**config.mk**
```make
export PLATFORM = asap7
export DESIGN_NAME = inst_prefetch_queue
export DESIGN_NICKNAME = d
export VERILOG_FILES = /design/src/rtl/inst_prefetch_queue.sv
export SDC_FILE = /design/constraint.sdc
export NUM_CORES = 1
export LEC_CHECK = 0
export ABC_AREA = 1
export BUFFER_PORTS_ARGS = -buffer_cell BUFx2_ASAP7_75t_R
export CORE_ASPECT_RATIO = 1.1
export CORE_MARGIN = 1
export CORE_UTILIZATION = 45
export CORNER = WC
export DETAILED_ROUTE_END_ITERATION = 10
export GPL_TIMING_DRIVEN = 1
export PLACE_DENSITY = 0.64
export SLEW_MARGIN = 20
export SYNTH_ARGS = -nofsm -noshare
export SYNTH_HDL_FRONTEND = slang
export SYNTH_SLANG_ARGS = --single-unit
```
**constraint.sdc**
```tcl
# times in ps, capacitances in fF
create_clock -name clk -period 640 [get_ports clk]
set_clock_uncertainty 20 [all_clocks]
set_input_delay 32 -clock clk [delete_from_list [all_inputs] [get_ports clk]]
set_output_delay 32 -clock clk [all_outputs]
set_load 5 [all_outputs]
```
**src/rtl/inst_prefetch_queue.sv**
```systemverilog
`default_nettype none
// ============================================================================
// Module   : inst_prefetch_queue
// Purpose  : Sequential instruction prefetcher with credit-limited in-flight
//            requests, PC-tagged FIFO and flush redirect with stale-drop count.
// Revision : 1.0 - initial release
// ============================================================================
module inst_prefetch_queue #(
    parameter int          DEPTH    = 4,
    parameter logic [31:0] RESET_PC = 32'h0000_0000
) (
    input  logic        clk,
    input  logic        rst,
    output logic        mem_req,
    output logic [31:0] mem_addr,
    input  logic        mem_gnt,
    input  logic        mem_rvalid,
    input  logic [31:0] mem_rdata,
    output logic        inst_valid,
    output logic [31:0] inst,
    output logic [31:0] inst_pc,
    input  logic        inst_ready,
    input  logic        flush,
    input  logic [31:0] flush_pc
);

    localparam int PTR_W = $clog2(DEPTH);
    localparam int CNT_W = PTR_W + 1;
    localparam int SUM_W = CNT_W + 2;

    logic [31:0]      fetch_pc;
    logic [31:0]      resp_pc;
    logic [CNT_W-1:0] count;
    logic [CNT_W-1:0] outstanding;
    logic [CNT_W-1:0] drop;
    logic [PTR_W-1:0] wr_ptr;
    logic [PTR_W-1:0] rd_ptr;
    logic [31:0]      fifo_pc   [DEPTH];
    logic [31:0]      fifo_data [DEPTH];

    logic [SUM_W-1:0] credit_used;
    logic             grant;
    logic             push;
    logic             pop;
    logic             drop_hit;
    logic [CNT_W-1:0] drop_sum;
    logic [31:0]      flush_pc_aligned;

    // Occupancy plus everything still owed by memory bounds new requests,
    // so a returning response always has a free FIFO slot.
    assign credit_used = SUM_W'(count) + SUM_W'(outstanding) + SUM_W'(drop);
    assign mem_req     = !rst && !flush && (credit_used < SUM_W'(DEPTH));
    assign mem_addr    = rst ? RESET_PC : fetch_pc;
    assign grant       = mem_req && mem_gnt;

    assign drop_hit = mem_rvalid && (drop != '0);
    assign push     = mem_rvalid && (drop == '0) && (outstanding != '0);

    assign inst_valid = !rst && (count != '0);
    assign inst       = inst_valid ? fifo_data[rd_ptr] : 32'h0;
    assign inst_pc    = inst_valid ? fifo_pc[rd_ptr]   : 32'h0;
    assign pop        = inst_valid && inst_ready;

    assign flush_pc_aligned = {flush_pc[31:2], 2'b00};
    assign drop_sum         = drop + outstanding;

    always_ff @(posedge clk) begin
        if (rst) begin
            fetch_pc    <= RESET_PC;
            resp_pc     <= RESET_PC;
            count       <= '0;
            outstanding <= '0;
            drop        <= '0;
            wr_ptr      <= '0;
            rd_ptr      <= '0;
        end else if (flush) begin
            // Everything in flight becomes stale; a response landing this
            // cycle retires one of those stale requests immediately.
            fetch_pc    <= flush_pc_aligned;
            resp_pc     <= flush_pc_aligned;
            count       <= '0;
            wr_ptr      <= '0;
            rd_ptr      <= '0;
            outstanding <= '0;
            drop        <= drop_sum - CNT_W'((mem_rvalid && (drop_sum != '0)) ? 1 : 0);
        end else begin
            if (grant) begin
                fetch_pc <= fetch_pc + 32'd4;
            end
            if (drop_hit) begin
                drop <= drop - CNT_W'(1);
            end
            if (push) begin
                resp_pc <= resp_pc + 32'd4;
                wr_ptr  <= wr_ptr + PTR_W'(1);
            end
            if (pop) begin
                rd_ptr <= rd_ptr + PTR_W'(1);
            end
            case ({grant, push})
                2'b10:   outstanding <= outstanding + CNT_W'(1);
                2'b01:   outstanding <= outstanding - CNT_W'(1);
                default: outstanding <= outstanding;
            endcase
            case ({push, pop})
                2'b10:   count <= count + CNT_W'(1);
                2'b01:   count <= count - CNT_W'(1);
                default: count <= count;
            endcase
        end
    end

    always_ff @(posedge clk) begin
        if (!rst && !flush && push) begin
            fifo_pc[wr_ptr]   <= resp_pc;
            fifo_data[wr_ptr] <= mem_rdata;
        end
    end

endmodule
`default_nettype wire

```
# Yosys cells after proc, flatten, opt, wreduce, memory -nomap -nowiden

Memory sizes are Yosys's and may differ from the RTL's. A register that Yosys moved wholly into a read port is not among the register bits.
Index checks and enable logic that the tools add are counted.

Register bits: 77
Bits in latches: 0
Memory bits (writable): 256
Memory bits (read-only): 0
Output and inout bits: 98
Logic and storage cells: 70
Memories: 2

Add/sub/neg operators: 13
Multipliers: 0
Div/mod/pow operators: 0
Order comparisons: 1
Eq/ne operators: 4
Shift operators: 0
Mux-type cells: 18
Bitwise operators: 0
Reduce and logical (&&, ||, !) cells: 23

Memory list:

| name      | depth | width | rd ports | clocked after memory_dff | write ports | RTL line | RTL |
|---|---|---|---|---|---|---|---|
| fifo_data | 4     | 32    | 1        | 1                        | 1           | 39       | `logic [31:0] fifo_data [DEPTH];` |
| fifo_pc   | 4     | 32    | 1        | 1                        | 1           | 38       | `logic [31:0] fifo_pc [DEPTH];` |

Operator list:

| kind                                                                  | number |
|---|---|
| 32-bit two-way mux                                                    | 7 |
| 32-bit by 3-bit adder with 32-bit output, second input constant       | 2 |
| 3-bit one-hot mux with 2 select lines                                 | 2 |
| 3-bit nonzero test                                                    | 4 |
| 1-bit logical AND                                                     | 10 |
| 2-bit nonzero test                                                    | 5 |
| 3-bit by 1-bit subtractor with 3-bit output, second input constant    | 3 |
| 2-bit two-way mux                                                     | 4 |
| 3-bit by 1-bit adder with 3-bit output, second input constant         | 2 |
| 3-bit two-way mux                                                     | 2 |
| 4-bit by 3-bit adder with 5-bit output                                | 1 |
| 5-bit by 3-bit < comparator with 1-bit output, second input constant  | 1 |
| 2-bit by 1-bit adder with 2-bit output, second input constant         | 2 |
| 3-bit by 3-bit adder with 4-bit output                                | 1 |
| 2-bit by 1-bit equality test with 1-bit output, second input constant | 2 |
| 2-bit equality test, second input constant                            | 2 |
| 3-bit adder                                                           | 1 |
| 3-bit logical NOT                                                     | 1 |
| 1-bit two-way mux                                                     | 3 |
| 3-bit by 1-bit subtractor with 3-bit output                           | 1 |
| 1-bit logical NOT                                                     | 2 |
| 2-bit OR reduction                                                    | 1 |

# Longest topological paths before layout

Gate-level depths: netlist (run 1).

Depth in word-level cells: 7
Mapped depth: 11
Depth with buffers taken out: 10

# Worst setup path before layout (run 1)

No wires, ideal clock.

Path type: flip-flop to flip-flop
Start point: reg drop[1]
End point: mem fifo_data[3][0]
Arrival: 433.4 ps
Data required time: 590.6 ps
Setup slack: 157.2 ps
Stages on the path, launching flop included: 12
Path buffers: 4
Clock period less this slack: 482.8 ps
Cells stage by stage: DFFHQNx1 -> BUFx4f -> NAND2x2 -> NOR2x1 -> AND2x4 -> NAND2x2 -> INVx2 -> BUFx6f -> BUFx12f -> BUFx12f -> AO21x1 -> NAND2x2

Longest elaborated chain between the ends: 6

RTL lines:

| element                                 | RTL line | RTL |
|---|---|---|
| start, declared                         | 35       | `logic [CNT_W-1:0] drop;` |
| start signal, assigned                  | 85       | `drop <= drop_sum - CNT_W'((mem_rvalid && (drop_sum != '0)) ? 1 : 0);` |
| start signal, assigned                  | 91       | `drop <= drop - CNT_W'(1);` |
| 3-bit logical NOT                       | 57       | `assign push = mem_rvalid && (drop == '0) && (outstanding != '0);` |
| 1-bit logical AND (2 in series)         | 57       |  |
| 1-bit logical AND                       | 114      | `if (!rst && !flush && push) begin` |
| 1-bit two-way mux                       | 114      |  |
| 1-bit two-way mux (not written as such) | 116      | `fifo_data[wr_ptr] <= mem_rdata;` |
| end, declared                           | 39       |  |

Every way passes these cells.

==> results of run 1 <==
==> flip-flops by register name, summed over array words and instances, names as in the netlist, named ones only <==
signal and count:
outstanding 3, drop 3, fetch_pc 30, wr_ptr 2, rd_ptr 2, fifo_data 128, fifo_pc 120, count 3
resp_pc 30
==> repair_timing <==
action / in CTS / in global routing
setup endpoints to repair: 15 / 19
hold buffers: 206 / 1
setup buffers: 1 / 0
pin swaps: 1 / 0
hold endpoints to repair: 202 / 3
resized for setup: 2 / 9
gates cloned: 1 / 0
==> cells by family (layout without fill, tap and decap cells) <==
kind of cell	count (synthesis)	after routing	share of synthesized area
XOR/XNOR	23	23	0.0134
adder cells (fa/ha/maj)	1	1	0.000741
flip-flops	323	323	0.342
buffers and inverters	336	600	0.0836
other	1	4	0.000159
AO/OA/AOI/OAI	749	749	0.262
AND/OR/NAND/NOR	838	838	0.298
==> stage by stage <==
step                      area, sq um  std cells
after detailed placement          282       2480
final                             308       2728
after CTS                         307       2725
after global routing              308       2728
after global placement            282       2480
after floorplan                   275       2274
==> worst min-delay path: stages <==
cell	delay (ps)
BUFx2	23
BUFx2	26
BUFx2	26
AND2x2	31
NAND2x1	22
OAI21x1	14
==> area by class of cell <==
type | instances | area [sq um]
tie | 4 | 0.175
sequential | 323 | 94.2
inverter | 140 | 6.47
multi-input combinational | 1611 | 158
clock buffer | 31 | 9.01
fill | 3075 | 296
timing repair inverter | 1 | 0.0875
clock inverter | 6 | 0.933
timing repair buffer | 422 | 33.4
tap | 190 | 5.54
==> per-layer routing <==
layer,GRT usage,up-vias,share of wire
M7,0,-,0
M6,0,0,0
M5,0.0124,0,0.017
M4,0.0227,124,0.096
M3,0.236,1172,0.50
M2,0.266,11600,0.38
M1,-,8073,-
==> power breakdown <==
group	internal [W]	switching (W)	leakage [nW]	total (W)
registers	0.000529	0.0000262	1030	0.000556
clock network	0.000241	0.000181	208	0.000422
logic	0.000105	0.0000884	2750	0.000197
==> placed cells by master, fill, tap and decap left out, drive strengths merged, types with 5 or more instances in the layout <==
cell    Yosys  routed
AND2       52      52
AND4        5       5
NOR3        8       8
XNOR2       7       7
INV       140     146
OR3       265     265
XOR2       16      16
AO21      523     523
NAND3      19      19
NAND2     341     341
OAI21      41      41
AND3       20      20
OAI22       7       7
BUF       196     453
AOI21     144     144
NOR2      125     125
DFFHQN    323     323
OA21       28      28
==> how the worst max path moves through the flow <==
stage | cells past startpoint | slack [ps] | end | from
global placement | 8 | 107 | fifo_data[2][16]$_DFFE_PP_ | outstanding[2]$_SDFFE_PP0P_
CTS | 6 | 19 | inst_pc[25] | flop
detailed placement | 8 | 100 | fifo_data[2][16]$_DFFE_PP_ | outstanding[2]$_SDFFE_PP0P_
finish | 7 | 14 | inst[14] | flop
floorplan | 11 | 157 | fifo_data[3][0]$_DFFE_PP_ | drop[1]$_SDFFE_PP0P_
global route | 6 | 1 | inst_pc[9] | flop
==> flow_summary.json, run 1 <==
{
  "final_max_slew_viol_count": 0,
  "route.detailed.wl_per_inst_um": 2.47,
  "post_route_cells_drive_above_1_share": 0.271,
  "clockBufferDepth": 3,
  "initial_utilization": 0.456,
  "routed_via_density": 7.68,
  "distinct_cell_type_count_of_the_synthesized_netlist": 36,
  "path_class": "reg -> out",
  "route.layer.m2.wl_mm": 2.59,
  "core_area_sq_um": 604,
  "via_count_of_the_first_global_routing_pass": 19700,
  "die_y_um": 27.9,
  "maxClockFrequency_mhz": 1600,
  "area.growth.synth_to_final_pct": 11.8,
  "clock_tree_root_driver_cell": "BUFx8",
  "run_status": "finished, final reports clean",
  "num_antenna_cells": 0,
  "worst_vdd_rail_ir_drop_v": 0.00221,
  "critical_path.endpoint_type": "primary output",
  "post-route-worst-setup-slack_ps": 14.3,
  "layout.core_utilization": 0.510,
  "critical-path-top-delay-family": "buffers and inverters",
  "reg2reg_setup_slack_ps": 80,
  "cts_inserted_buffers": 21,
  "maximum_capacitance_violations": 0,
  "final.hold.worst_slack_ps": 3.78,
  "synth_area_sq_um": 275,
  "final_nets": 2595,
  "place.port_buffers": 161,
  "worstPathMaxFanout": 37,
  "ios": 168,
  "clkSlewWorstSetupHoldPaths_ps": 23,
  "synthesis.yosys.warnings": 1,
  "wirelength_mm": 6.73,
  "fin_total_pwr_w": 0.00117,
  "worst_hold_path.num_cells": 6,
  "ys_seq_area_frac": 0.342,
  "post_detailed_route_count_of_antenna_violating_nets": 0,
  "via_count": 20900,
  "post_synth_main_area_contributors": "DFFHQNx1, AO21x1, OR3x1",
  "worst_skew_pair_latency_ps": 133,
  "setup_total_neg_slack_ps": 0,
  "static-leakage-power_nw": 3990,
  "synth-seq-cells": 323,
  "die_width_um": 25.6,
  "detail_route.drc_violations": 0,
  "final-hold-violation-count": 0,
  "worst_path_largest_cell_delay_ps": 130,
  "min_path_type": "in -> reg",
  "cp_data_arrival_time_ps": 574,
  "dp_hpwl_mm": 4.16,
  "grt.total_usage": 0.111,
  "r2r_end": "fifo_data[2][16]$_DFFE_PP_",
  "cts.sinks": 323,
  "yosys_most_used_dff": "DFFHQNx1",
  "final-setup-viol-count": 0,
  "power_density_nw_per_um2": 3810,
  "die_area_sq_um": 715,
  "worstPathRequired_ps": 588,
  "slew_headroom": 0.230,
  "largest_net_degree_at_the_start_of_global_routing": 108,
  "gp_congestion": 0.558,
  "place_worst_setup_slack_ps": 100,
  "floorplan.rows": 95,
  "synthesis.instances": 2271,
  "crit_path_cell_trace": "BUFx12f -> BUFx16f -> BUFx16f -> AO21x1 -> AO21x1 -> AOI21x1 -> BUFx2",
  "tightestPinTransition_ps": 246,
  "grt_setup_unrepaired": "false",
  "synth_top_cells_by_count": "AO21x1, DFFHQNx1, OR3x1",
  "tritoncts": "done",
  "cts_htree_levels": 1,
  "postSynth.asyncResetShare": 0,
  "critical_path.reg2reg.startpoint": "outstanding[2]$_SDFFE_PP0P_",
  "portion_of_synthesized_cell_area_occupied_by_the_leading_cell_type": 0.342,
  "routed-wl-m3_mm": 3.38,
  "worstRegToRegCells": 8,
  "worst_path_max_delay_cell": "DFFHQNx3",
  "m4RoutedLength_um": 649,
  "grt_pass1_wl_mm": 10.3,
  "dr.pass1.iters": 4,
  "cp-start-kind": "flop",
  "synth_area_per_cell_sq_um": 0.121,
  "crit_buf_inv": 4,
  "min_delay_worst_endpoint": "resp_pc[30]$_SDFFE_PP0P_",
  "min_period_over_period": 0.978,
  "most_frequent_cell_after_synthesis": "AO21x1",
  "drt_iter0_drc": 375,
  "post-route-min-period_ps": 626,
  "yosysTopAreaCell": "DFFHQNx1",
  "hold_path.startpoint": "flush_pc[30]",
  "grt.overflow.total": 0
}
Note: power is estimated with default switching activity, not from simulation.
==> run 2, diff against run 1 <==
- CORE_ASPECT_RATIO: 1.1 -> not set
- CORE_UTILIZATION: 45 -> 36
- PLACE_DENSITY: 0.64 -> 0.54
- RECOVER_POWER: not set -> 50
==> flow_summary.json, run 2 (synthesized netlist as in run 1, its figures left out) <==
{
  "worstPathRequired_ps": 725,
  "violated_checks": "max-slew violations",
  "detail_route.drc_violations": 0,
  "dr.pass1.iters": 4,
  "post-route-min-period_ps": 612,
  "final-hold-violation-count": 0,
  "final_max_slew_viol_count": 39,
  "clockBufferDepth": 3,
  "route.detailed.wl_per_inst_um": 2.57,
  "floorplan.rows": 102,
  "slew_headroom": -0.0720,
  "cp-start-kind": "flop",
  "core_area_sq_um": 760,
  "post-route-worst-setup-slack_ps": 28.4,
  "layout.cells.most_common_list": "AO21x1, BUFx2, DFFHQNx1, OR3x1, NAND2x1",
  "die_y_um": 29.7,
  "largest_net_degree_at_the_start_of_global_routing": 99,
  "min_path_type": "in -> reg",
  "layout.cells.most_common": "AO21x1",
  "routed-wl-m3_mm": 3.57,
  "m4RoutedLength_um": 550,
  "drt_iter0_drc": 362,
  "final-setup-viol-count": 0,
  "run_status": "complete, but fails checks",
  "number_of_flip_flops_in_the_largest_register": 128,
  "critical_path.endpoint_type": "flop",
  "via_count": 21100,
  "worst_skew_pair_latency_ps": 135,
  "layout_top_registers": "fifo_data (128), fifo_pc (120)",
  "final_nets": 2598,
  "initial_utilization": 0.362,
  "fin_total_pwr_w": 0.00116,
  "clock_tree_root_driver_cell": "BUFx8",
  "clkSlewWorstSetupHoldPaths_ps": 25,
  "power_density_nw_per_um2": 3760,
  "grt.total_usage": 0.0951,
  "worstPathMaxFanout": 42,
  "maxClockFrequency_mhz": 1640,
  "min_period_over_period": 0.956,
  "cp_data_arrival_time_ps": 697,
  "gp_congestion": 0.547,
  "path_class": "reg -> reg",
  "place.port_buffers": 161,
  "tightestPinTransition_ps": 343,
  "die_width_um": 29.7,
  "tritoncts": "done",
  "via_count_of_the_first_global_routing_pass": 19600,
  "post_route_cells_drive_above_1_share": 0.270,
  "place_worst_setup_slack_ps": 99.2,
  "post_detailed_route_count_of_antenna_violating_nets": 0,
  "n_fill_cell": 3810,
  "worst_vdd_rail_ir_drop_v": 0.00194,
  "num_antenna_cells": 0,
  "maximum_capacitance_violations": 0,
  "die_area_sq_um": 879,
  "route.layer.m2.wl_mm": 2.96,
  "area.growth.synth_to_final_pct": 12.2,
  "cts_inserted_buffers": 21,
  "static-leakage-power_nw": 3960,
  "dp_hpwl_mm": 4.44,
  "grt.overflow.total": 0,
  "routed_via_density": 7.54,
  "cts.sinks": 323,
  "ios": 168,
  "cts_htree_levels": 1,
  "grt_setup_unrepaired": "false",
  "setup_total_neg_slack_ps": 0,
  "grt_pass1_wl_mm": 10.9,
  "wirelength_mm": 7.18,
  "reg_with_most_ffs": "fifo_data"
}
-- run 2: changes by cell type in the layout (fill, tap and decap cells not counted), moves of 3 or more --
| cell | delta |
|---|---|
| BUFx6f | -5 |
| BUFx3 | -7 |
| NAND2x1 | +3 |
| BUFx2 | +17 |
| NAND2x2 | -3 |
| BUFx10 | +4 |
-- run 2: routing by layer --
layer | share of wire | up-vias | GRT usage
M6 | 0 | 0 | 0
M7 | 0 | - | 0
M1 | - | 8081 | -
M2 | 0.41 | 11900 | 0.231
M4 | 0.077 | 111 | 0.0169
M5 | 0.015 | 0 | 0.0103
M3 | 0.50 | 1044 | 0.200
-- run 2: final timing paths --
path                                from  slack [ps]  cells past startpoint                         to
max          outstanding[2]$_SDFFE_PP0P_          28                      8  fifo_data[2][6]$_DFFE_PP_
max reg2reg  outstanding[2]$_SDFFE_PP0P_          28                      8  fifo_data[2][6]$_DFFE_PP_
min                         flush_pc[25]           6                      6  fetch_pc[25]$_SDFFE_PP0P_
min reg2reg     fifo_pc[0][12]$_DFFE_PP_          75                      2   fifo_pc[0][12]$_DFFE_PP_
-- run 2: timing repair --
item	4_1_cts	5_1_grt
endpoints found under the hold margin	202	3
hold buffers	207	1
pin swaps	0	0
resized for setup	1	6
endpoints found under the setup margin	13	35
setup buffers	0	3
-- run 2: critical path, stage by stage (launching register included) --
cell and delay, ps:
DFFHQNx1 95, INVx1 35, OA21x2 45, AND2x2 68, NAND2x1 52, BUFx6f 62, BUFx2 94, OR3x1 72
NAND2x2 19
-- run 2: layout make-up --
type	instances	area, sq um	area share
Multi-Input combinational cell	1611	158	0.510
Clock buffer	33	8.69	0.0281
Timing Repair Buffer	426	33.7	0.109
Tie cell	4	0.175	0.000566
Inverter	140	6.46	0.0209
Tap cell	256	7.46	0.0242
Sequential cell	323	94.2	0.305
Clock inverter	5	0.802	0.00260
-- run 2: through the flow --
step                      instance area (sq um)  cells  hold WS [ps]   util
final                                       309   2798          5.85  0.407
after detailed placement                    283   2543          58.6  0.373
after global placement                      283   2543          58.1  0.373
after CTS                                   308   2788         0.507  0.405
after global routing                        309   2798         0.568  0.407
after floorplan                             275   2274          21.6      -
-- run 2: power by group --
| group | switching [W] | internal [W] |
|---|---|---|
| combinational | 0.0000886 | 0.000105 |
| sequential | 0.0000256 | 0.000529 |
| clock | 0.000182 | 0.000229 |
